Note: the PDK is modified. The flow below ran on ASAP7 with modified .lib files, in which the cells' delays, pin capacitances and power were randomly rescaled. The results are therefore not those of the original ASAP7. The other PDK files (.lef, .gds, wire RC) are unchanged.

File: src/rtl/klp32_pkg.sv
// Shared types and encodings for the KLP32 multi-cycle control path.
package klp32_pkg;

    typedef enum logic [2:0] {
        FETCH  = 3'd0,
        DECODE = 3'd1,
        EXEC   = 3'd2,
        MEM    = 3'd3,
        WB     = 3'd4,
        TRAP   = 3'd5
    } stateT;

    typedef enum logic [3:0] {
        CLS_R       = 4'd0,
        CLS_IALU    = 4'd1,
        CLS_LOAD    = 4'd2,
        CLS_STORE   = 4'd3,
        CLS_BRANCH  = 4'd4,
        CLS_LUI     = 4'd5,
        CLS_AUIPC   = 4'd6,
        CLS_JAL     = 4'd7,
        CLS_JALR    = 4'd8,
        CLS_ILLEGAL = 4'd15
    } instClassT;

    localparam logic [6:0] OP_R      = 7'b0110011;
    localparam logic [6:0] OP_IALU   = 7'b0010011;
    localparam logic [6:0] OP_LOAD   = 7'b0000011;
    localparam logic [6:0] OP_STORE  = 7'b0100011;
    localparam logic [6:0] OP_BRANCH = 7'b1100011;
    localparam logic [6:0] OP_LUI    = 7'b0110111;
    localparam logic [6:0] OP_AUIPC  = 7'b0010111;
    localparam logic [6:0] OP_JAL    = 7'b1101111;
    localparam logic [6:0] OP_JALR   = 7'b1100111;

    localparam logic [2:0] IMM_I = 3'd0;
    localparam logic [2:0] IMM_S = 3'd1;
    localparam logic [2:0] IMM_B = 3'd2;
    localparam logic [2:0] IMM_U = 3'd3;
    localparam logic [2:0] IMM_J = 3'd4;

    localparam logic [1:0] WB_MEM = 2'd0;
    localparam logic [1:0] WB_ALU = 2'd1;
    localparam logic [1:0] WB_PC4 = 2'd2;

    localparam logic [3:0] ALU_ADD   = 4'b0000;
    localparam logic [3:0] ALU_PASSB = 4'b1011;

    // funct3[0] inverts the sense; funct3[2] selects less-than over equal.
    function automatic logic branchTaken(input logic [2:0] funct3,
                                         input logic brEq,
                                         input logic brLt);
        return funct3[0] ^ (funct3[2] ? brLt : brEq);
    endfunction

endpackage

File: src/rtl/mc_controller_inst_decode.sv
// Combinational opcode classification for the multi-cycle controller.
module inst_decode
    import klp32_pkg::*;
(
    input  logic [6:0] opcode,
    output instClassT  instClass,
    output logic       legal
);

    always_comb begin
        instClass = CLS_ILLEGAL;
        case (opcode)
            OP_R:      instClass = CLS_R;
            OP_IALU:   instClass = CLS_IALU;
            OP_LOAD:   instClass = CLS_LOAD;
            OP_STORE:  instClass = CLS_STORE;
            OP_BRANCH: instClass = CLS_BRANCH;
            OP_LUI:    instClass = CLS_LUI;
            OP_AUIPC:  instClass = CLS_AUIPC;
            OP_JAL:    instClass = CLS_JAL;
            OP_JALR:   instClass = CLS_JALR;
            default:   instClass = CLS_ILLEGAL;
        endcase
        legal = (instClass != CLS_ILLEGAL);
    end

endmodule

File: src/rtl/mc_controller.sv
// Multi-cycle KLP32 controller: FETCH/DECODE/EXEC/MEM/WB FSM with sticky TRAP.
module mc_controller
    import klp32_pkg::*;
(
    input  logic        clk,
    input  logic        reset,
    input  logic        run,
    input  logic [31:0] inst,
    input  logic        BrEq,
    input  logic        BrLT,
    input  logic        mem_ready,
    output logic        PCWEn,
    output logic        PCSel,
    output logic        IRWEn,
    output logic        RegWEn,
    output logic        ALUsrc1,
    output logic        ALUsrc2,
    output logic        BrUn,
    output logic        mem_req,
    output logic        memRW,
    output logic        ldU,
    output logic [2:0]  immSel,
    output logic [3:0]  aluSel,
    output logic [1:0]  wb_select,
    output logic [2:0]  state,
    output logic        illegal
);

    stateT      stateReg;
    stateT      stateNext;
    logic [6:0] opcodeReg;
    logic [2:0] funct3Reg;
    logic       bit30Reg;
    instClassT  instClass;
    logic       legal;
    logic       taken;

    logic       aluSrc1D;
    logic       aluSrc2D;
    logic [2:0] immSelD;
    logic [3:0] aluSelD;

    // Only opcode, funct3 and inst[30] steer control; the rest belongs to the datapath.
    logic unusedInstBits;
    assign unusedInstBits = ^{inst[31], inst[29:15], inst[11:7]};

    inst_decode uDecode (
        .opcode    (opcodeReg),
        .instClass (instClass),
        .legal     (legal)
    );

    assign taken = branchTaken(funct3Reg, BrEq, BrLT);
    assign state = stateReg;

    always_ff @(posedge clk) begin
        if (!reset) begin
            stateReg  <= FETCH;
            opcodeReg <= '0;
            funct3Reg <= '0;
            bit30Reg  <= '0;
        end else begin
            stateReg <= stateNext;
            if (stateReg == FETCH && run) begin
                opcodeReg <= inst[6:0];
                funct3Reg <= inst[14:12];
                bit30Reg  <= inst[30];
            end
        end
    end

    always_comb begin
        stateNext = stateReg;
        case (stateReg)
            FETCH:  stateNext = run ? DECODE : FETCH;
            DECODE: stateNext = legal ? EXEC : TRAP;
            EXEC: begin
                if (instClass == CLS_LOAD || instClass == CLS_STORE)
                    stateNext = MEM;
                else if (instClass == CLS_BRANCH)
                    stateNext = FETCH;
                else
                    stateNext = WB;
            end
            MEM: begin
                if (mem_ready)
                    stateNext = (instClass == CLS_LOAD) ? WB : FETCH;
            end
            WB:      stateNext = FETCH;
            TRAP:    stateNext = TRAP;
            default: stateNext = FETCH;
        endcase
    end

    always_comb begin
        aluSrc1D = 1'b0;
        aluSrc2D = 1'b0;
        immSelD  = IMM_I;
        aluSelD  = ALU_ADD;
        case (instClass)
            CLS_R: aluSelD = {bit30Reg, funct3Reg};
            CLS_IALU: begin
                aluSrc2D = 1'b1;
                aluSelD  = (funct3Reg == 3'b101) ? {bit30Reg, 3'b101} : {1'b0, funct3Reg};
            end
            CLS_LOAD:  aluSrc2D = 1'b1;
            CLS_STORE: begin
                aluSrc2D = 1'b1;
                immSelD  = IMM_S;
            end
            CLS_BRANCH: begin
                aluSrc1D = 1'b1;
                aluSrc2D = 1'b1;
                immSelD  = IMM_B;
            end
            CLS_LUI: begin
                aluSrc2D = 1'b1;
                immSelD  = IMM_U;
                aluSelD  = ALU_PASSB;
            end
            CLS_AUIPC: begin
                aluSrc1D = 1'b1;
                aluSrc2D = 1'b1;
                immSelD  = IMM_U;
            end
            CLS_JAL: begin
                aluSrc1D = 1'b1;
                aluSrc2D = 1'b1;
                immSelD  = IMM_J;
            end
            CLS_JALR: aluSrc2D = 1'b1;
            default: ;
        endcase
    end

    // ALU steering is held through MEM and WB so aluOut stays valid as address/result/jump target.
    always_comb begin
        PCWEn     = 1'b0;
        PCSel     = 1'b0;
        IRWEn     = 1'b0;
        RegWEn    = 1'b0;
        ALUsrc1   = 1'b0;
        ALUsrc2   = 1'b0;
        BrUn      = 1'b0;
        mem_req   = 1'b0;
        memRW     = 1'b0;
        ldU       = 1'b0;
        immSel    = '0;
        aluSel    = '0;
        wb_select = '0;
        illegal   = 1'b0;
        case (stateReg)
            FETCH: IRWEn = run;
            EXEC: begin
                ALUsrc1 = aluSrc1D;
                ALUsrc2 = aluSrc2D;
                immSel  = immSelD;
                aluSel  = aluSelD;
                if (instClass == CLS_BRANCH) begin
                    PCWEn = 1'b1;
                    PCSel = taken;
                    BrUn  = funct3Reg[1];
                end
            end
            MEM: begin
                ALUsrc1 = aluSrc1D;
                ALUsrc2 = aluSrc2D;
                immSel  = immSelD;
                aluSel  = aluSelD;
                mem_req = 1'b1;
                memRW   = (instClass == CLS_STORE);
                ldU     = (instClass == CLS_LOAD) && funct3Reg[2];
                PCWEn   = (instClass == CLS_STORE) && mem_ready;
            end
            WB: begin
                ALUsrc1 = aluSrc1D;
                ALUsrc2 = aluSrc2D;
                immSel  = immSelD;
                aluSel  = aluSelD;
                RegWEn  = 1'b1;
                PCWEn   = 1'b1;
                if (instClass == CLS_LOAD)
                    wb_select = WB_MEM;
                else if (instClass == CLS_JAL || instClass == CLS_JALR)
                    wb_select = WB_PC4;
                else
                    wb_select = WB_ALU;
                PCSel = (instClass == CLS_JAL || instClass == CLS_JALR);
            end
            TRAP: illegal = 1'b1;
            default: ;
        endcase
    end

endmodule

File: config.mk
export PLATFORM = asap7
export DESIGN_NAME = mc_controller
export DESIGN_NICKNAME = d
export VERILOG_FILES = /design/src/rtl/klp32_pkg.sv /design/src/rtl/mc_controller_inst_decode.sv /design/src/rtl/mc_controller.sv
export SDC_FILE = /design/constraint.sdc
export NUM_CORES = 1
export LEC_CHECK = 0
export BC_NLDM_LIB_FILES = /design/modified/asap7sc7p5t_AO_RVT_FF_nldm_211120.lib /design/modified/asap7sc7p5t_INVBUF_RVT_FF_nldm_220122.lib /design/modified/asap7sc7p5t_OA_RVT_FF_nldm_211120.lib /design/modified/asap7sc7p5t_SIMPLE_RVT_FF_nldm_211120.lib /design/modified/asap7sc7p5t_SEQ_RVT_FF_nldm_220123.lib
export BUFFER_PORTS_ARGS = -buffer_cell BUFx2_ASAP7_75t_R
export CAP_MARGIN = 40
export CORE_MARGIN = 0.5
export CORE_UTILIZATION = 50
export CORNER = BC
export DETAILED_ROUTE_END_ITERATION = 6
export PLACE_DENSITY = 0.83
export SETUP_SLACK_MARGIN = 50.0
export SYNTH_ARGS = -nofsm -noshare
export SYNTH_HDL_FRONTEND = slang
export SYNTH_HIERARCHICAL = 1
export SYNTH_MINIMUM_KEEP_SIZE = 0
export SYNTH_SLANG_ARGS = --single-unit
File: constraint.sdc
# times in ps, capacitances in fF
create_clock -name clk -period 705 [get_ports clk]
set_input_delay 35.25 -clock clk [delete_from_list [all_inputs] [get_ports clk]]
set_output_delay 35.25 -clock clk [all_outputs]
set_load 2 [all_outputs]
File: asap7_excerpts/config.mk
# Some lines of asap7/config.mk
# The design's config.mk overrides what is set with ?=.
export DONT_USE_CELLS          = *x1p*_ASAP7* *xp*_ASAP7*
export DONT_USE_CELLS          += SDF* ICG*
export MIN_ROUTING_LAYER       ?= M2
export MIN_CLK_ROUTING_LAYER   ?= M4
export MAX_ROUTING_LAYER       ?= M7
File: asap7_excerpts/tech.lef
# Some lines of asap7/lef/asap7_tech_1x_201209.lef
LAYER M1
  TYPE ROUTING ;
  DIRECTION VERTICAL ;
  PITCH 0.036 ;
  WIDTH 0.018 ;
END M1
LAYER M2
  TYPE ROUTING ;
  DIRECTION HORIZONTAL ;
  WIDTH 0.018 ;
  PITCH 0.045 0.036 ;
END M2
LAYER M3
  TYPE ROUTING ;
  DIRECTION VERTICAL ;
  PITCH 0.036 ;
  WIDTH 0.018 ;
END M3
LAYER M4
  TYPE ROUTING ;
  DIRECTION HORIZONTAL ;
  PITCH 0.048 ;
  WIDTH 0.024 ;
END M4
LAYER M5
  TYPE ROUTING ;
  DIRECTION VERTICAL ;
  PITCH 0.048 ;
  WIDTH 0.024 ;
END M5
LAYER M6
  TYPE ROUTING ;
  DIRECTION HORIZONTAL ;
  PITCH 0.064 ;
  WIDTH 0.032 ;
END M6
LAYER M7
  TYPE ROUTING ;
  DIRECTION VERTICAL ;
  PITCH 0.064 ;
  WIDTH 0.032 ;
  TYPE ROUTING ;
  DIRECTION VERTICAL ;
END M7
# Some lines of asap7/lef/asap7sc7p5t_28_R_1x_220121a.lef
SITE asap7sc7p5t
  CLASS CORE ;
  SIZE 0.054 BY 0.270 ;
END asap7sc7p5t
File: asap7_excerpts/setRC.tcl
# Some lines of asap7/setRC.tcl
# kohm/um and fF/um, for estimates until the routed wires are extracted.
set_layer_rc -layer M2 -resistance 4.62311E-02 -capacitance 1.84542E-01
set_layer_rc -layer M3 -resistance 3.63251E-02 -capacitance 1.53955E-01
set_layer_rc -layer M4 -resistance 2.03083E-02 -capacitance 1.89434E-01
set_layer_rc -layer M5 -resistance 1.93005E-02 -capacitance 1.71593E-01
set_layer_rc -layer M6 -resistance 1.18619E-02 -capacitance 1.76146E-01
set_layer_rc -layer M7 -resistance 1.25311E-02 -capacitance 1.47030E-01
set_wire_rc -signal -resistance 3.23151E-02 -capacitance 1.73323E-01
set_wire_rc -clock -resistance 5.13971E-02 -capacitance 1.44549E-01
File: asap7_excerpts/modified/cells.lib
/* modified .lib (not the original values) */
/* An excerpt, not the whole library; the values are the modified ones that the flow read. It holds,
   for a selection of cell families, the type with the most instances after synthesis of run 1. It
   also covers part of the worst setup path after layout of run 1. Some of that path's arcs have
   their delay table, with only the index points near the path's slews and loads. Of an arc's
   conditions, only those that set its delay on the path are kept. Further tables are examples, with
   their first few index points only. All files have the units and conditions of the first. Other
   cells, attributes and tables are omitted. */
/* /design/modified/asap7sc7p5t_AO_RVT_FF_nldm_211120.lib (modified) */
library (asap7sc7p5t_AO_RVT_FF_nldm_211120) {
  delay_model : table_lookup;
  capacitive_load_unit (1,ff);
  leakage_power_unit : "1pW";
  time_unit : "1ps";
  voltage_unit : "1V";
  nom_voltage : 0.77;
  lu_table_template (delay_template_7x7_x1) {
    variable_1 : input_net_transition;
    variable_2 : total_output_net_capacitance;
  }
  cell (AO21x1_ASAP7_75t_R) {
    area : 0.08748;
    leakage_power () {
      value : 123.023;
    }
    pin (Y) {
      direction : output;
      function : "(A1 * A2) + (B)";
      max_capacitance : 46.08;
      timing () {
        related_pin : "A2";
        timing_sense : positive_unate;
        timing_type : combinational;
        cell_rise (delay_template_7x7_x1) {
          index_1 ("20, 40");
          index_2 ("5.76, 11.52");
          values ( \
            "43.521, 65.4568", \
            "47.7765, 69.7873" \
          );
        }
      }
    }
    pin (A1) {
      direction : input;
      capacitance : 0.632408;
      rise_capacitance : 0.632408;
      fall_capacitance : 0.623829;
    }
    pin (A2) {
      direction : input;
      capacitance : 0.646856;
      rise_capacitance : 0.646856;
      fall_capacitance : 0.646681;
    }
    pin (B) {
      direction : input;
      capacitance : 0.647152;
      rise_capacitance : 0.639354;
      fall_capacitance : 0.647152;
    }
  }
}
/* /design/modified/asap7sc7p5t_INVBUF_RVT_FF_nldm_220122.lib (modified) */
library (asap7sc7p5t_INVBUF_RVT_FF_nldm_211120) {
  lu_table_template (delay_template_7x7_x1) {
    variable_1 : input_net_transition;
    variable_2 : total_output_net_capacitance;
  }
  power_lut_template (power_template_7x7_x1) {
    variable_1 : input_transition_time;
    variable_2 : total_output_net_capacitance;
  }
  cell (BUFx2_ASAP7_75t_R) {
    area : 0.0729;
    pin (Y) {
      direction : output;
      function : "A";
      max_capacitance : 92.16;
      timing () {
        related_pin : "A";
        timing_sense : positive_unate;
        timing_type : combinational;
        cell_fall (delay_template_7x7_x1) {
          index_1 ("10, 20");
          index_2 ("1.44, 2.88, 5.76");
          values ( \
            "19.6932, 22.5911, 27.551", \
            "23.7878, 26.697, 31.6605" \
          );
        }
      }
    }
    pin (A) {
      direction : input;
      capacitance : 0.536649;
      rise_capacitance : 0.536649;
      fall_capacitance : 0.536337;
    }
  }
  cell (BUFx6f_ASAP7_75t_R) {
    area : 0.1458;
    leakage_power () {
      value : 435.753;
    }
    pin (Y) {
      direction : output;
      function : "A";
      max_capacitance : 184.32;
    }
    pin (A) {
      direction : input;
      capacitance : 1.23984;
      rise_capacitance : 1.23984;
      fall_capacitance : 1.23655;
    }
  }
  cell (INVx1_ASAP7_75t_R) {
    area : 0.04374;
    leakage_power () {
      value : 82.1928;
    }
    pin (Y) {
      direction : output;
      function : "!A";
      max_capacitance : 46.08;
      timing () {
        related_pin : "A";
        timing_sense : negative_unate;
        timing_type : combinational;
        cell_rise (delay_template_7x7_x1) {
          index_1 ("5, 10, 20");
          index_2 ("5.76, 11.52");
          values ( \
            "19.9787, 36.2999", \
            "21.8028, 38.0911", \
            "25.5721, 41.8086" \
          );
        }
      }
      internal_power () {
        related_pin : "A";
        rise_power (power_template_7x7_x1) {
          index_1 ("5, 10, 20");
          index_2 ("0.72, 1.44, 2.88");
          values ( \
            "0.195142, 0.200979, 0.205768", \
            "0.187889, 0.191401, 0.194956", \
            "0.190422, 0.191795, 0.19294" \
          );
        }
      }
    }
    pin (A) {
      direction : input;
      capacitance : 0.74525;
      rise_capacitance : 0.745209;
      fall_capacitance : 0.74525;
    }
  }
}
/* /design/modified/asap7sc7p5t_OA_RVT_FF_nldm_211120.lib (modified) */
library (asap7sc7p5t_OA_RVT_FF_nldm_211120) {
  lu_table_template (delay_template_7x7_x1) {
    variable_1 : input_net_transition;
    variable_2 : total_output_net_capacitance;
  }
  power_lut_template (power_template_7x7_x1) {
    variable_1 : input_transition_time;
    variable_2 : total_output_net_capacitance;
  }
  cell (OA211x2_ASAP7_75t_R) {
    area : 0.11664;
    leakage_power () {
      value : 302.143;
    }
    pin (Y) {
      direction : output;
      function : "(A1 * B * C) + (A2 * B * C)";
      max_capacitance : 92.16;
      timing () {
        related_pin : "B";
        timing_sense : positive_unate;
        timing_type : combinational;
        when : "(A1 * A2 * C)";
        cell_fall (delay_template_7x7_x1) {
          index_1 ("10, 20");
          index_2 ("1.44, 2.88");
          values ( \
            "41.2748, 45.6458", \
            "46.0289, 50.4061" \
          );
        }
      }
      internal_power () {
        related_pin : "C";
        when : "(!A1 * A2 * B)";
        rise_power (power_template_7x7_x1) {
          index_1 ("5, 10, 20");
          index_2 ("1.44, 2.88");
          values ( \
            "0.304757, 0.312724", \
            "0.301931, 0.309629", \
            "0.298423, 0.304926" \
          );
        }
      }
    }
    pin (A1) {
      direction : input;
      capacitance : 0.584459;
      rise_capacitance : 0.57957;
      fall_capacitance : 0.584459;
    }
    pin (A2) {
      direction : input;
      capacitance : 0.616053;
      rise_capacitance : 0.615672;
      fall_capacitance : 0.616053;
    }
    pin (B) {
      direction : input;
      capacitance : 0.471978;
      rise_capacitance : 0.471978;
      fall_capacitance : 0.464714;
    }
    pin (C) {
      direction : input;
      capacitance : 0.483042;
      rise_capacitance : 0.483042;
      fall_capacitance : 0.474273;
    }
  }
}
/* /design/modified/asap7sc7p5t_SIMPLE_RVT_FF_nldm_211120.lib (modified) */
library (asap7sc7p5t_SIMPLE_RVT_FF_nldm_250407) {
  lu_table_template (delay_template_7x7) {
    variable_1 : input_net_transition;
    variable_2 : total_output_net_capacitance;
  }
  cell (AND2x2_ASAP7_75t_R) {
    area : 0.08748;
    cell_leakage_power : 227.56;
    leakage_power () {
      value : 227.56;
    }
    pin (Y) {
      direction : output;
      function : "(A * B)";
      max_capacitance : 92.16;
      timing () {
        related_pin : "B";
        timing_sense : positive_unate;
        timing_type : combinational;
        cell_fall (delay_template_7x7) {
          index_1 ("10, 20");
          index_2 ("1.44, 2.88");
          values ( \
            "22.2672, 25.4753", \
            "26.8405, 30.0267" \
          );
        }
      }
    }
    pin (A) {
      direction : input;
      capacitance : 0.520285;
      rise_capacitance : 0.520285;
      fall_capacitance : 0.509897;
    }
    pin (B) {
      direction : input;
      capacitance : 0.53085;
      rise_capacitance : 0.530048;
      fall_capacitance : 0.53085;
    }
  }
  cell (NAND2x1_ASAP7_75t_R) {
    area : 0.08748;
    cell_leakage_power : 148.967;
    leakage_power () {
      value : 148.967;
    }
    pin (Y) {
      direction : output;
      function : "(!A) + (!B)";
      max_capacitance : 46.08;
      timing () {
        related_pin : "A";
        timing_sense : negative_unate;
        timing_type : combinational;
        cell_rise (delay_template_7x7) {
          index_1 ("5, 10, 20");
          index_2 ("0.72, 1.44");
          values ( \
            "10.7018, 13.4649", \
            "12.9637, 15.7433", \
            "16.9661, 20.2734" \
          );
        }
      }
    }
    pin (A) {
      direction : input;
      capacitance : 1.31636;
      rise_capacitance : 1.31636;
      fall_capacitance : 1.27528;
    }
    pin (B) {
      direction : input;
      capacitance : 1.31827;
      rise_capacitance : 1.31631;
      fall_capacitance : 1.31827;
    }
  }
  cell (NOR2x1_ASAP7_75t_R) {
    area : 0.08748;
    cell_leakage_power : 107.343;
    leakage_power () {
      value : 107.343;
    }
    pin (Y) {
      direction : output;
      function : "(!A * !B)";
      max_capacitance : 46.08;
      timing () {
        related_pin : "A";
        timing_sense : negative_unate;
        timing_type : combinational;
        cell_rise (delay_template_7x7) {
          index_1 ("5, 10, 20");
          index_2 ("0.72, 1.44, 2.88");
          values ( \
            "8.85511, 11.3205, 16.1425", \
            "10.4457, 12.9898, 17.8359", \
            "12.4948, 15.5281, 20.913" \
          );
        }
      }
    }
    pin (A) {
      direction : input;
      capacitance : 1.04586;
      rise_capacitance : 1.01064;
      fall_capacitance : 1.04586;
    }
    pin (B) {
      direction : input;
      capacitance : 1.06002;
      rise_capacitance : 1.06002;
      fall_capacitance : 1.05814;
    }
  }
  cell (OR2x2_ASAP7_75t_R) {
    area : 0.08748;
    cell_leakage_power : 192.238;
    leakage_power () {
      value : 192.238;
    }
    pin (Y) {
      direction : output;
      function : "(A) + (B)";
      max_capacitance : 92.16;
      timing () {
        related_pin : "A";
        timing_sense : positive_unate;
        timing_type : combinational;
        cell_rise (delay_template_7x7) {
          index_1 ("5, 10");
          index_2 ("1.44, 2.88");
          values ( \
            "13.8552, 16.1398", \
            "15.3691, 17.6478" \
          );
        }
      }
    }
    pin (A) {
      direction : input;
      capacitance : 0.683202;
      rise_capacitance : 0.668198;
      fall_capacitance : 0.683202;
    }
    pin (B) {
      direction : input;
      capacitance : 0.68073;
      rise_capacitance : 0.68073;
      fall_capacitance : 0.68005;
    }
  }
  cell (XNOR2x2_ASAP7_75t_R) {
    area : 0.16038;
    cell_leakage_power : 376.651;
    leakage_power () {
      value : 376.651;
    }
    pin (Y) {
      direction : output;
      function : "(A * B) + (!A * !B)";
      max_capacitance : 92.16;
      timing () {
        related_pin : "A";
        timing_sense : negative_unate;
        timing_type : combinational;
        when : "!B";
        cell_fall (delay_template_7x7) {
          index_1 ("40, 80");
          index_2 ("1.44, 2.88, 5.76");
          values ( \
            "37.4548, 40.5081, 45.5525", \
            "42.7511, 45.798, 50.8575" \
          );
        }
      }
    }
    pin (A) {
      direction : input;
      capacitance : 1.38527;
      rise_capacitance : 1.37706;
      fall_capacitance : 1.38527;
    }
    pin (B) {
      direction : input;
      capacitance : 1.29836;
      rise_capacitance : 1.29836;
      fall_capacitance : 1.17532;
    }
  }
}
/* /design/modified/asap7sc7p5t_SEQ_RVT_FF_nldm_220123.lib (modified) */
library (asap7sc7p5t_SEQ_RVT_FF_nldm_220123) {
  lu_table_template (delay_template_7x7) {
    variable_1 : input_net_transition;
    variable_2 : total_output_net_capacitance;
  }
  power_lut_template (passive_power_template_7x1) {
    variable_1 : input_transition_time;
  }
  cell (DFFHQNx1_ASAP7_75t_R) {
    area : 0.2916;
    leakage_power () {
      value : 257.694;
    }
    pin (QN) {
      direction : output;
      function : "IQN";
      max_capacitance : 46.08;
      timing () {
        related_pin : "CLK";
        timing_sense : non_unate;
        timing_type : rising_edge;
        cell_fall (delay_template_7x7) {
          index_1 ("10, 20, 40, 80");
          index_2 ("0.72, 1.44, 2.88");
          values ( \
            "48.9317, 54.1098, 62.4877", \
            "52.8684, 58.048, 66.4171", \
            "58.5701, 63.7337, 72.101", \
            "66.0678, 71.2359, 79.5985" \
          );
        }
      }
    }
    pin (CLK) {
      direction : input;
      capacitance : 0.673393;
      rise_capacitance : 0.667509;
      fall_capacitance : 0.673393;
      internal_power () {
        when : "(!D * !QN)";
        fall_power (passive_power_template_7x1) {
          index_1 ("5, 10, 20");
          values ( \
            "0.729938, 0.724046, 0.718802" \
          );
        }
      }
    }
    pin (D) {
      direction : input;
      capacitance : 0.801542;
      rise_capacitance : 0.801542;
      fall_capacitance : 0.79884;
    }
    ff (IQN,IQNN) {
      clocked_on : "CLK";
      next_state : "!D";
    }
  }
}
Results with the modified .lib:
# --- Yosys cells after proc, flatten, opt, wreduce, memory -nomap -nowiden ---
# Cells that the tools add are included.
totals:
  regBits: 14
  in_bits: 38
  word_cells: 74
op_classes:
  n_eq_ne: 25
  mux: 33
  n_bitwise: 1
  n_reduce_logical: 11
op_table:
  columns: ["cell", "count"]
  rows:
  - ["4-bit case mux with 9 select lines", 1]
  - ["7-bit by 6-bit equality test with 1-bit output (second input constant)", 3]
  - ["7-bit equality test (second input constant)", 3]
  - ["3-bit two-way mux", 6]
  - ["4-bit by 3-bit equality test with 1-bit output (second input constant)", 4]
  - ["1-bit two-way mux", 16]
  - ["3-bit case mux with 5 select lines", 1]
  - ["7-bit by 5-bit equality test with 1-bit output (second input constant)", 2]
  - ["3-bit case mux with 4 select lines", 1]
  - ["4-bit case mux with 3 select lines", 1]
  - ["3-bit equality test (second input constant)", 3]
  - ["4-bit by 2-bit equality test with 1-bit output (second input constant)", 2]
  - ["4-bit two-way mux", 2]
  - ["8-bit OR reduction", 1]
  - ["7-bit by 2-bit equality test with 1-bit output (second input constant)", 1]
  - ["3-bit by 2-bit equality test with 1-bit output (second input constant)", 2]
  - ["2-bit two-way mux", 3]
  - ["3-bit OR reduction", 2]
  - ["4-bit by 1-bit equality test with 1-bit output (second input constant)", 1]
  - ["4-bit equality test (second input constant)", 1]
  - ["4-bit logical NOT", 1]
  - ["4-bit inequality test (second input constant)", 1]
  - ["3-bit by 1-bit equality test with 1-bit output (second input constant)", 1]
  - ["1-bit logical AND", 3]
  - ["7 further kinds", 8]

# --- Logic depth before layout (Yosys ltp) ---
# Gate-level depths: netlist of run 1.
depth:
  depth_word: 7
  mapped_depth: 10
  ltp_nobuf: 8

# --- By module ---
# The synthesis of run 1 kept the hierarchy.
modules_own_cells:
  columns: ["mod", "instances", "cells_each", "area_each_um2", "seq_area_each_um2"]
  rows:
  - ["mc_controller", 1, 127, 14.609, 4.082]
  - ["inst_decode", 1, 28, 2.960, 0.000]

# --- Worst setup path after synthesis of run 1 ---
# Ideal clock, no wire load.
synth_timing:
  path_kind: "reg2out"
  from: "register opcodeReg[4]"
  to: "output PCSel"
  t_arrival_ps: 291.1
  required_ps: 669.8
  slack_ps: 378.7
  path_stages_with_launch: 10
  path_buffers: 1
  path_cell_list: "DFFHQNx1 INVx1 XNOR2x2 AOI22x1 AO21x1 BUFx2 OR3x1 NOR2x1 OA21x2 AO21x1"
synth_between:
  elab_chain_cells: 5
  word_cells_on_any_way: 16
synth_lines:
  columns: ["element", "line", "source"]
  rows:
  - ["start: declaration", "mc_controller.sv:31", "logic [6:0] opcodeReg;"]
  - ["start signal: assignment", "mc_controller.sv:65", "opcodeReg <= inst[6:0];"]
  - ["7-bit equality test (tied with other cells)", "mc_controller_inst_decode.sv:12", "case (opcode)"]
  - ["4-bit case mux with 9 select lines *", "mc_controller_inst_decode.sv:12", null]
  - ["via instClass[0]", "mc_controller.sv:34", "instClassT instClass;"]
  - ["4-bit by 3-bit equality test with 1-bit output (tied with other cells)", "mc_controller.sv:159", "if (instClass == CLS_BRANCH) begin"]
  - ["1-bit two-way mux or 1-bit logical OR (tied branches)", "mc_controller.sv:159, mc_controller.sv:188", null]
  - ["1-bit case mux with 2 select lines *", "mc_controller.sv:152", "case (stateReg)"]
  - ["end: declaration", "mc_controller.sv:13", "output logic PCSel,"]
# The timed path passes the listed nets; every way through them passes the cells marked *.

# --- Worst setup path after layout of run 1 ---
layout_timing:
  from: "register opcodeReg[4]"
  to: "output immSel[0]"
layout_between:
  elab_chain_cells: 6
  word_cells_on_any_way: 18
layout_lines:
  columns: ["element", "line", "source"]
  rows:
  - ["7-bit equality test (tied with other cells)", "mc_controller_inst_decode.sv:12", null]
  - ["4-bit case mux with 9 select lines *", "mc_controller_inst_decode.sv:12", null]
  - ["via instClass[0]", "mc_controller.sv:34", null]
  - ["4-bit by 3-bit equality test with 1-bit output", "mc_controller.sv:100", "case (instClass)"]
  - ["2-bit OR reduction (no source line)", null, null]
  - ["3-bit case mux with 4 select lines *", "mc_controller.sv:100", null]
  - ["3-bit two-way mux *", "mc_controller.sv:152", null]
  - ["end: declaration", "mc_controller.sv:22", "output logic [2:0] immSel,"]
# Marked as above.

# --- Use of the excerpt's cells after synthesis of run 1 ---
synth_cells_by_type:
  columns: ["cell_type", "count", "area_um2"]
  rows:
  - ["OA211x2", 20, 2.333]
  - ["INVx1", 18, 0.787]
  - ["DFFHQNx1", 14, 4.082]
  - ["AO21x1", 9, 0.787]
  - ["OR2x2", 9, 0.787]
  - ["NOR2x1", 8, 0.700]
  - ["AND2x2", 7, 0.612]
  - ["NAND2x1", 7, 0.612]
  - ["BUFx6f", 4, 0.583]
  - ["BUFx2", 3, 0.219]
  - ["XNOR2x2", 2, 0.321]
  - ["other types (22)", 54, 5.745]
  - ["all cells", 155, 17.569]

# --- Cell delays on the worst setup path of the routed design of run 1 ---
# Loads are pin plus wire capacitance. Wire resistance can move a delay away from a plain table lookup.
layout_launch:
  path_kind: "reg2out"
  launch_clk_at_ps: 41.3
layout_path_arcs:
  columns: ["cell_type", "pins", "edge_in_out", "input_wire_delay_ps", "in_slew_ps", "load_cap_fF", "arc_delay_ps", "out_arrival_ps"]
  rows:
  - ["DFFHQNx1", "CLK -> QN", "rise -> fall", 0.0, 25.6, 0.77, 54.8, 96.2]
  - ["INVx1", "A -> Y", "fall -> rise", 0.1, 18.8, 9.92, 36.6, 132.9]
  - ["XNOR2x2", "A -> Y", "rise -> fall", 0.4, 68.6, 1.49, 41.3, 174.5]
  - ["AOI22x1", "B2 -> Y", "fall -> rise", 0.1, 11.7, 0.77, 15.0, 189.7]
  - ["AO21x1", "A2 -> Y", "rise -> rise", 0.1, 21.2, 8.64, 54.3, 244.1]
  - ["XOR2x2", "A -> Y", "rise -> fall", 0.3, 81.3, 1.37, 43.4, 287.9]
  - ["AND2x2", "B -> Y", "fall -> fall", 0.1, 12.3, 0.72, 21.7, 309.6]
  - ["AO21x1", "B -> Y", "fall -> fall", 0.1, 11.0, 0.63, 23.3, 332.9]
  - ["OA211x2", "B -> Y", "fall -> fall", 0.0, 10.9, 0.73, 39.6, 372.6]
  - ["BUFx2", "A -> Y", "fall -> fall", 0.1, 15.0, 2.10, 23.0, 395.7]
layout_path_end:
  t_arrival_ps: 395.8
  required_ps: 669.8
  slack_ps: 274.0

Results with the modified .lib:
==> results of run 1 <==
cell type report:
class | instances | area (um^2) | area share
Tap cell | 42 | 1.22 | 0.0592
Timing Repair Buffer | 39 | 2.84 | 0.138
Multi-Input combinational cell | 108 | 11.2 | 0.540
Inverter | 22 | 1.14 | 0.0550
Sequential cell | 14 | 4.08 | 0.197
Clock buffer | 3 | 0.219 | 0.0106
state kept, by name (all words and copies together) (netlist names):
name / cells
bit30Reg: 1
opcodeReg: 7
state: 3
funct3Reg: 3
power groups by stage:
| stage | sequential (mW) | clock (mW) | combinational, mW |
|---|---|---|---|
| detailed placement | 0.0371 | 0 | 0.0306 |
| global placement | 0.0371 | 0 | 0.0302 |
| global route | 0.0362 | 0.0178 | 0.0318 |
| CTS | 0.0360 | 0.0168 | 0.0307 |
| floorplan | 0.0365 | 0 | 0.0284 |
| finish | 0.0360 | 0.0165 | 0.0306 |
kinds of logic (layout without fill, tap and decap cells):
logic type / after synthesis / in the layout / share of synthesized area
AND/OR/NAND/NOR: 59 / 59 / 0.316
XOR/XNOR: 4 / 4 / 0.0365
buffers and inverters: 33 / 64 / 0.132
flip-flops: 14 / 14 / 0.232
AO/OA/AOI/OAI: 45 / 45 / 0.283
routing by layer:
metal / global-route usage / up-vias / share of wire
M1: - / 597 / -
M2: 0.186 / 736 / 0.40
M3: 0.184 / 72 / 0.49
M4: 0.0217 / 15 / 0.078
M5: 0.0261 / 0 / 0.028
M6: 0 / 0 / 0
M7: 0 / - / 0
path summary, 6_finish.rpt:
path                              from                        end  slack, ps  depth (start not counted)
max          opcodeReg[4]$_SDFFE_PN0P_                  immSel[0]        274                          9
min                           inst[12]  funct3Reg[0]$_SDFFE_PN0P_         21                          2
min reg2reg  opcodeReg[0]$_SDFFE_PN0P_  opcodeReg[0]$_SDFFE_PN0P_         78                          2
max reg2reg  opcodeReg[6]$_SDFFE_PN0P_      state[1]$_SDFFE_PN0P_        361                          8
metrics by stage:
| stage | worst slack [ps] | area [um^2] | total power, mW | hold WS, ps | std cells |
|---|---|---|---|---|---|
| final | 274 | 20.7 | 0.0830 | 21.2 | 228 |
| after global routing | 261 | 20.7 | 0.0858 | 18.2 | 228 |
| after CTS | 272 | 20.7 | 0.0835 | 20.5 | 228 |
| after detailed placement | 324 | 20.5 | 0.0678 | 69.7 | 225 |
| after global placement | 327 | 20.5 | 0.0672 | 69.2 | 225 |
| after floorplan | 379 | 17.6 | 0.0649 | 53.7 | 155 |
cells in the mapped netlist, drive strengths merged, types with 8 or more instances:
cell type,number
INV,22
OA211,20
DFFHQN,14
BUF,11
OR2,10
AO21,9
OA21,9
OR3,9
AND2,8
AND3,8
NAND2,8
NOR2,8
cells in the final DEF, fill, tap and decap left out:
master and n:
INVx1 18, AOI21x1 2, XOR2x2 2, AND2x4 1, AND3x4 1, AO32x1 1
AND2x2 7, OA211x2 20, OA21x2 9, OR4x1 5, AND4x1 3, OAI21x1 1
AOI22x1 1, AND3x1 6, AOI211x1 1, NOR2x1 8, OR2x4 1, OA22x2 1
INVx2 1, AO21x1 9, INVx3 2, DFFHQNx1 14, NAND2x2 1, NAND2x1 7
BUFx2 42, XNOR2x2 2, OR2x2 9, INVx8 1, AND3x2 1, OR3x1 9
==> impl_summary.md, run 1 <==
Yosys
A synthesized cell averages approximately 0.11 um^2. Yosys attributes the largest share of cell area to DFFHQNx1 23%, OA211x2 13%, OA21x2 5.2%. The netlist uses 33 different library cells. The synthesized netlist net count is 193. The cell area that synthesis handed to floorplanning was 17.6 um^2.

For this run, asynchronously set or reset flops after synthesis account for 0. The post-synthesis instance total is about 160. The number of warning messages in the yosys log is 33.

The share of synthesized area in the top cell type comes to 0.232. Counting flops and latches in the post-synthesis netlist gives 14. For this run, the leading register cell type out of synthesis is DFFHQNx1. For this run, the register share of the synthesized area comes to 0.232.

The library cell with the largest summed area after synthesis is DFFHQNx1.

Floorplan
The number of rows created at floorplan is 21. For this design the top-level I/O count stands at 61. For this configuration, the core starts out at a cell density of 0.526. The die covers 48.0 um^2. The core footprint is 33.4 um^2. The height of the die is 6.93 um. The horizontal extent of the die is 6.93 um.

Worst setup path
Counting stages on the worst path, the most repeated cell is AO21x1. At the worst endpoint, the required time is 670 ps. Of all nets on the critical path, the largest fanout is 11. The number of buffers and inverters on the critical path is 2. By startpoint and endpoint, the worst setup path is classified as reg -> out.

STA classifies the critical path endpoint as an output pin. The signal on the critical path passes through INVx1, XNOR2x2, AOI22x1, AO21x1, XOR2x2, AND2x2, AO21x1, OA211x2, BUFx2. The largest stage delay on the critical path is 55 ps. The arrival time at the worst endpoint is 396 ps. The cell with the biggest individual delay on the critical path is DFFHQNx1. The type of origin of the critical path is a flip-flop. The cell family contributing the most delay on the critical path is compound AO/OA/AOI/OAI gates.

Global routing
The pin count of the biggest net entering global routing is 15. The first global-routing pass estimated between 500 and 600 um of wire. The aggregate global routing overflow is 0. The global router's overall resource usage is 0.0860. The via count of the first global-routing pass is 1415.

Timing
The peak clock frequency supported by timing is between 2 and 2.5 GHz. The total count of max-transition violations in the final report is 0. The final number of setup-violating endpoints is 0. The worst pin sits at a relative slew slack of 0.676. The worst path needs 431 ps of the cycle, external delays included.

For the final routed database, the setup TNS stands at 0 ps. Setup repair after global routing left no endpoint under its margin. In the finished design, the share of the clock period the worst path needs comes to 0.611. The clock arrives with around 2.4 ps of skew. The count of endpoints failing hold in the final timing report is 0. The worst-margin pin slew is 104 ps.

Pwr
Of the total power, the share spent switching nets is 0.330. The analysis attributes to cell leakage a power of 29.9 nW. The power density normalized to cell area is 4020 nW/um^2. In this run the power spent charging and discharging nets is 0.0274 mW. Cell internal power was estimated by the tool at approximately 0.056 mW.

Of the total power, the clock network draws 0.198. The worst-case IR drop observed on VDD is approximately 0.0017 V. The combinational group share of total power is 0.368.

The part of the power in registers is 0.433.

Worst hold path
The tightest min-delay check is of the in -> reg type.

Finish
The relative area change from synthesis to final layout is 17.7%. Once layout is complete, the utilization of the core stands at 0.619. In the final layout, the share of cells above drive strength 1 is 0.543.

0 antenna diodes ended up in the layout. In the final design database the tool counted 226 nets. The filler cells instantiated in the layout total 176.

CTS
After clock tree synthesis, the clock-pin slew on the worst setup and hold paths is 26 ps. The hold buffer count at cts is 0. The count of instances resized after the clock tree is built is 0. The number of H-tree levels is 1. At the later pin of the worst-skew pair, clock insertion delay measures 41 ps.

The number of clock sinks seen by CTS is 14. The number of clock buffers added by TritonCTS is 3. TritonCTS built the clock tree. The buffer cell driving the clock tree root is BUFx2. The total setup buffers inserted after CTS is 0.

The buffer depth of the longest clock path is 2.

Routing
Before antenna repair, the detailed router went through 2 iterations. Summed over all nets, wire length on M3 after detailed routing comes to 157 um. The DRC violation total after the first TritonRoute iteration is 14. The number of nets with antenna violations after routing is 0. For this block, wires on M2 add up to 128 um. The length of routed M4 wiring is 25 um. The total routed wirelength is 320 um.

For this run, design rule violations remaining after detail routing come to 0. Dividing the detail-routed wire length by the instance count gives 1.40 um. The average via count per standard cell is a little over 6.

The overall via count from detail_route is 1420.

Run
The total of max-cap violations is 0.

Placed design
The routability-driven placement congestion ratio is 0.523. The half-perimeter wire length after placement is 268 um. The count of input and output buffers is 39.

Run status
The run finished with clean final reports.
(Power assumes the default switching activity.)
==> run 2: changes to the inputs <==
- ABC_AREA: unset -> 1
- CORE_UTILIZATION: 50 -> 46
- PLACE_DENSITY: 0.83 -> 0.78
- clock period: 705 -> 360 ps (I/O delays scaled with it)
Results with the modified .lib:
==> impl_summary.md, run 2 <==
Run status
The checks that failed: setup timing. The flow ran to the end, but the final reports show violations.

Yosys
The area share of the largest cell type after synthesis is 0.195 (-0.0370). The mean area per synthesized cell came to 0.107 um^2 (-5.5%). INVx1 is the most common cell in the netlist. By area the synthesized netlist is led by DFFHQNx1 20%, NOR2x1 13%, AOI21x1 11%. The post-synthesis async set-or-reset flop share is 0 (unchanged). The library cell with the largest summed area after synthesis is DFFHQNx1. In the synthesized netlist the dominant register cell turns out to be DFFHQNx1.

The synthesized netlist net count is 233 (+21%). The post-synthesis instance total was 195 (+26%). The number of warning messages in the yosys log is 33 (unchanged). The cell area after technology mapping was 20.9 um^2 (+19%).

The flop and latch count out of synthesis is 14 (unchanged). The number of unique standard cell types used by synthesis is 29 (-12%). The sequential element share of the synthesized area is 0.195 (-0.0370). By count the netlist is led by 38 x INVx1, 31 x NOR2x1, 20 x AOI21x1.

Routing
The number of nets with antenna violations after routing was 0 (unchanged). The detail-routed net length per standard cell is 1.24 um (-12%). The average via count per standard cell is 5.42 (-13%).

The DRC violation total after the first TritonRoute iteration is 7 (-7). The remaining design rule violation count was 0 (unchanged). The total routed wirelength is 379 um (+18%). The number of search-and-repair iterations in the first detailed-routing pass is 2 (unchanged). The overall via count from detail_route is 1659 (+17%).

Run
The total of max-cap violations was 0 (unchanged).

Timing
The final number of setup-violating endpoints came to 14 (+14). Subtracting the final worst setup slack from the clock period gives approximately 380 ps. The worst-margin pin slew is 128 ps (+24.3 ps). The total count of max-transition violations in the final report is 0 (unchanged). The relative slew slack is 0.600 (-0.0761). The largest clock skew in the final design is 3.03 ps (+0.635 ps). The count of endpoints failing hold in the final timing report is 0 (unchanged). The peak clock frequency supported by timing is 2.62 GHz.

Setup repair after global routing could not meet its margin everywhere. The final worst slack is -22.2 ps (-296 ps). Of the available clock period, the critical path in the final layout requires 1.06.

Global routing
The M2 capacity usage during global routing is 0.172 (-0.0137). The wire length of the first global-routing pass is 649 um (+15%). The M3 track demand over resource is 0.196 (+0.0112). The aggregate global routing overflow was 0 (unchanged). The pin count of the biggest net entering global routing is 25 (+10). The via count of the first global-routing pass is 1625 (+15%). The peak-usage layer in the global routing report is M3. The global router's overall resource usage is 0.0846 (-0.00142). The M4 usage is 0.0178 (-0.00384).

Worst setup path
The required time of the worst setup path is 342 ps (-328 ps). The worst register-to-register path begins at opcodeReg[0]$_SDFFE_PN0P_. The maximum net fanout on the critical path came to 4 (-7). The worst setup path is launched from a flip-flop. Tracing the worst setup path back leads to its startpoint at opcodeReg[0]$_SDFFE_PN0P_. The setup path with the least slack is of type reg -> out. The arrival time at the worst endpoint is 364 ps (-32 ps). The endpoint of the lowest-slack register-to-register path is state[0]$_SDFFE_PN0P_.

The setup slack of the most critical reg-to-reg path is 16 ps (-346 ps). The depth of the most critical reg-to-reg path is 14 (+6). The worst setup path is captured at an output pin.

In this run the worst setup path terminates at aluSel[3].

Pwr
The static power due to leakage is 40.5 nW (+35%). The maximum vdd ir drop was 0.00153 V (-10%). The power density normalized to cell area is 6500 nW/um^2 (+62%).

The power after layout is 0.183 mW (+120%).

CTS
The clock transition time at the flip-flop clock pins of the worst setup and hold paths is 30 ps (+5 ps). The buffer depth of the longest clock path came to 2 (unchanged). The number of H-tree levels is 1 (unchanged).

The number of clock sinks seen by CTS was 14 (unchanged). The number of buffers added by the clock tree synthesis step came to 3 (unchanged). The tree is rooted in a BUFx2.

TritonCTS built the clock tree. The later-pin clock latency in the skew report is 44 ps (+2 ps).

Finish
Ranked by flip-flop count, first place goes to opcodeReg. The flip-flop count of the largest register after layout came to 7 (unchanged). The ratio of cells with drive above 1 in the final layout is 0.543 (about the same).

The final design instance area without fill is 28.2 um^2 (+36%). The utilization after layout is 0.650 (+0.0307). The number of antenna cells inserted is 0 (unchanged). The net count reported at finish is 297 (+31%). The area growth from synthesis to layout is 35.0%. The filler cell count in the final layout is 245 (+39%).

The top cell types in the final layout, fill and taps aside, are 34 x BUFx3, 31 x BUFx2, 27 x INVx1, 24 x NOR2x1, 20 x AOI21x1. Leaving out fill and tap cells, the most frequent cell in the layout is BUFx3. The final instance count without filler cells came to 306 (+34%).

Placed design
The half-perimeter wire length after placement is 279 um (+4.1%). The cell count after placement was 276 (+23%). The placement-stage cell area is 24.2 um^2 (+19%). The routability-driven placement congestion ratio is 0.507 (-3.0%).

The count of input and output buffers was 39 (unchanged).

Worst hold path
The worst hold path class is in -> reg. The startpoint of the tightest hold check path is inst[1].

Floorplan
The die outline area came to 59.9 um^2 (+25%). The height of the die is 7.74 um (+12%). The number of rows created at floorplan is 24 (+14%). The starting density of the core is 0.482 (-0.0449). The I/O pin total is 61 (unchanged). The horizontal extent of the die came to 7.74 um (+12%). The core footprint is 43.4 um^2 (+30%).
[run 2: kinds of logic (layout without fill, tap and decap cells)]
group | after synthesis | count (layout) | synth area share
simple gates | 92 | 92 | 0.433
xor+xnor | 1 | 1 | 0.00768
flops | 14 | 14 | 0.195
buf+inv | 48 | 111 | 0.147
compound gates | 40 | 40 | 0.217
[run 2: power by group]
part / total, mW / switching [mW] / internal [mW]
sequential: 0.0708 / 0.00496 / 0.0659
clock: 0.0371 / 0.0239 / 0.0132
combinational: 0.0754 / 0.0400 / 0.0354
[run 2: routing by layer]
layer  up-vias  wire length (um)
M7           -                 0
M1         728                 -
M5           0                 9
M2         852               141
M3          63               208
M6           0                 0
M4          16                21
[run 2: worst min path at each step]
stage	depth (start not counted)	slack (ps)	end
6_report	4	5	opcodeReg[1]$_SDFFE_PN0P_
5_1_grt	4	3	opcodeReg[5]$_SDFFE_PN0P_
4_1_cts	4	4	opcodeReg[4]$_SDFFE_PN0P_
3_5_place_dp	3	47	state[2]$_SDFFE_PN0P_
3_3_place_gp	3	47	state[2]$_SDFFE_PN0P_
2_1_floorplan	2	24	state[2]$_SDFFE_PN0P_
[run 2: timing repair]
item | CTS | global route
resized for setup | 23 | 16
hold buffers | 1 | 0
gates cloned | 0 | 0
pin swaps | 20 | 25
hold endpoints to repair | 1 | 0
setup buffers | 18 | 7
endpoints found under the setup margin | 19 | 19
[run 2: through the flow]
step | hold slack, ps | setup slack, ps | setup TNS [ps]
floorplan | 24.0 | 41.8 | 0
global placement | 46.5 | 13.8 | 0
detailed placement | 46.7 | 9.32 | 0
CTS | 4.01 | -21.5 | -220
global route | 3.25 | -37.0 | -426
finish | 4.72 | -22.2 | -208
[run 2: area by class of cell]
type | instances | area [um^2] | area share
tap | 48 | 1.40 | 0.0496
multi-input combinational | 133 | 14.8 | 0.524
sequential | 14 | 4.08 | 0.145
inverter | 41 | 2.07 | 0.0734
clock buffer | 3 | 0.219 | 0.00775
timing repair buffer | 66 | 5.60 | 0.198
clock inverter | 1 | 0.0583 | 0.00207
[run 2: worst max-delay path, stage by stage, from the launching register on]
cell and delay [ps]:
DFFHQNx1 61, INVx2 16, AND2x4 27, NAND2x2 13
AOI22x1 33, NOR2x2 27, OR2x2 28, BUFx6f 21
BUFx6f 16, OR4x1 25, OR2x2 17, AOI21x1 11
BUFx3 23
==> run 3: changes to the inputs <==
- BUFFER_PORTS_ARGS: -buffer_cell BUFx2_ASAP7_75t_R -> unset
- CORE_UTILIZATION: 46 -> 50
- DONT_BUFFER_PORTS: unset -> 1
- PLACE_DENSITY: 0.78 -> 0.7
Results with the modified .lib:
==> impl_summary.md, run 3 (same netlist as run 2, synthesis figures left out) <==
Floorplan
The horizontal extent of the die is 7.46 um (-3.6%). The number of rows created at floorplan came to 23 (-4.2%). The I/O pin total was 61 (unchanged). The starting density of the core is 0.528 (+0.0465). The die outline area was 55.7 um^2 (-7.0%).

The height of the die was 7.46 um (-3.6%). The core footprint is 39.6 um^2 (-8.8%).

Pwr
The power after layout is 0.180 mW (-1.8%). The power density normalized to cell area is 6760 nW/um^2 (+4.1%). The maximum vdd ir drop is 0.00259 V (+69%). The static power due to leakage is 38.8 nW (-4.2%).

Global routing
The global router's overall resource usage is 0.0865 (+0.00187). The via count of the first global-routing pass is 1532 (-5.7%). The aggregate global routing overflow is 0 (unchanged).

The wire length of the first global-routing pass is 637 um (-1.8%). The pin count of the biggest net entering global routing came to 25 (unchanged).

CTS
The number of clock sinks seen by CTS is 14 (unchanged). The number of H-tree levels is 1 (unchanged). The clock transition time at the flip-flop clock pins of the worst setup and hold paths is 30 ps (about the same). TritonCTS built the clock tree. The buffer depth of the longest clock path is 2 (unchanged). The tree is rooted in a BUFx2.

The number of buffers added by the clock tree synthesis step came to 3 (unchanged). The later-pin clock latency in the skew report is 44 ps (about the same).

Worst hold path
In this run the worst hold path is classified as in -> reg.

Routing
The average via count per standard cell came to 5.61 (+3.5%). The overall via count from detail_route is 1565 (-5.7%). The remaining design rule violation count came to 0 (unchanged). The DRC violation total after the first TritonRoute iteration is 30 (+23). The detail-routed net length per standard cell is 1.37 um (+10%).

The number of search-and-repair iterations in the first detailed-routing pass is 2 (unchanged). The number of nets with antenna violations after routing is 0 (unchanged). The total routed wirelength is 381 um (+0.53%).

Timing
The total count of max-transition violations in the final report came to 0 (unchanged). The minimum clock period was 365 ps (-17.6 ps). The count of endpoints failing hold in the final timing report is 0 (unchanged). The final worst slack is -4.64 ps (+17.6 ps). The fraction of the cycle the final worst path needs is 1.01 (-0.0488). The worst-margin pin slew is 124 ps (-3.87 ps). The final-layout worst hold slack is 5.40 ps (+0.684 ps). The peak clock frequency supported by timing is 2.74 GHz (+4.8%). The final number of setup-violating endpoints is 8 (-6). The relative slew slack is 0.612 (+0.0121). The largest clock skew in the final design is 3.34 ps (+0.306 ps). Setup repair after global routing could not meet its margin everywhere. The accumulated negative setup slack is -25.5 ps (+183 ps).

Run
The total of max-cap violations is 0 (unchanged).

Finish
The most common library cell in the layout ignoring fill and taps is INVx1. The net count reported at finish was 272 (-8.4%). The relative area change from synthesis to final layout is 27.4%. The ratio of cells with drive above 1 in the final layout was 0.515 (-0.0276). The filler cell count in the final layout is 212 (-13%). Ranked by flip-flop count, first place goes to opcodeReg. The number of antenna cells inserted is 0 (unchanged).

In the layout the commonest cells are 27 x INVx1, 23 x BUFx3, 20 x AOI21x1, 19 x NOR2x1. The flip-flop count of the largest register after layout is 7 (unchanged). The final design instance area without fill is 26.6 um^2 (-5.7%). The final instance count without filler cells is 279 (-8.8%).

Worst setup path
STA classifies the critical path endpoint as an output pin. The arrival time at the worst endpoint is 347 ps (-18 ps). The worst setup path category is reg -> out. The maximum net fanout on the critical path is 4 (unchanged).

The setup slack of the most critical reg-to-reg path is 17 ps (about the same). The type of origin of the critical path is a flip-flop. The required time of the worst setup path is 342 ps (about the same).

Placed design
The cell count after placement was 234 (-15%). The count of input and output buffers is 0 (-100%). The half-perimeter wire length after placement is 280 um (+0.11%). The placement-stage cell area was 21.3 um^2 (-12%). The routability-driven placement congestion ratio was 0.521 (+2.7%).

Run status
The final reports fail on setup timing. The flow ran to the end, but the final reports show violations.
[run 3: cell count changes in the layout (fill, tap and decap cells not counted), sizes merged]
cell and delta:
BUF -25
[run 3: report_power, final]
group | switching (mW) | internal, mW
Combinational | 0.0389 | 0.0331
Sequential | 0.00533 | 0.0659
Clock | 0.0235 | 0.0132
Total | 0.0678 | 0.112
[run 3: per-layer routing]
metal	GRT usage	routed length, um	vias to the layer above
M7	0	0	-
M6	0	0	0
M5	0.0241	13	0
M4	0.0199	25	24
M3	0.182	198	70
M2	0.192	144	793
M1	-	-	678
[run 3: metrics by stage]
| step | util | setup WS (ps) |
|---|---|---|
| 2_1_floorplan | - | 41.8 |
| 3_3_place_gp | 0.537 | 27.1 |
| 3_5_place_dp | 0.537 | 23.3 |
| 4_1_cts | 0.640 | -2.83 |
| 5_1_grt | 0.672 | -15.8 |
| 6_report | 0.672 | -4.64 |
[run 3: final timing paths]
kind	end	cells after the start	startpoint
max	PCSel	12	opcodeReg[1]$_SDFFE_PN0P_
max reg2reg	state[0]$_SDFFE_PN0P_	14	opcodeReg[0]$_SDFFE_PN0P_
min	opcodeReg[2]$_SDFFE_PN0P_	4	inst[2]
min reg2reg	opcodeReg[4]$_SDFFE_PN0P_	2	opcodeReg[4]$_SDFFE_PN0P_
[run 3: worst max-delay path: stages, from the launching register on]
cell      delay (ps)
DFFHQNx1          61
INVx2             16
AND2x4            27
NAND2x2           12
AOI22x1           35
NOR2x2            28
OR2x2             25
INVx3             12
NOR2x2            13
NAND2x1           15
NOR2x1            23
OAI21x1           16
NAND2x1           18
[run 3: cell type report]
class,count,area [um^2],area share
clock buffers,3,0.219,0.00822
clock inverters,1,0.0583,0.00219
inverters,41,2.04,0.0767
multi-input cells,133,15.3,0.573
flip-flops and latches,14,4.08,0.153
well taps,46,1.34,0.0504
repair buffers,41,3.62,0.136
[run 3: repair_timing]
item | CTS | global route
endpoints found under the setup margin | 19 | 19
endpoints found under the hold margin | 14 | 0
pin swaps | 23 | 19
hold buffers | 14 | 0
gates cloned | 0 | 0
gates resized for setup | 17 | 16
setup buffers | 22 | 5
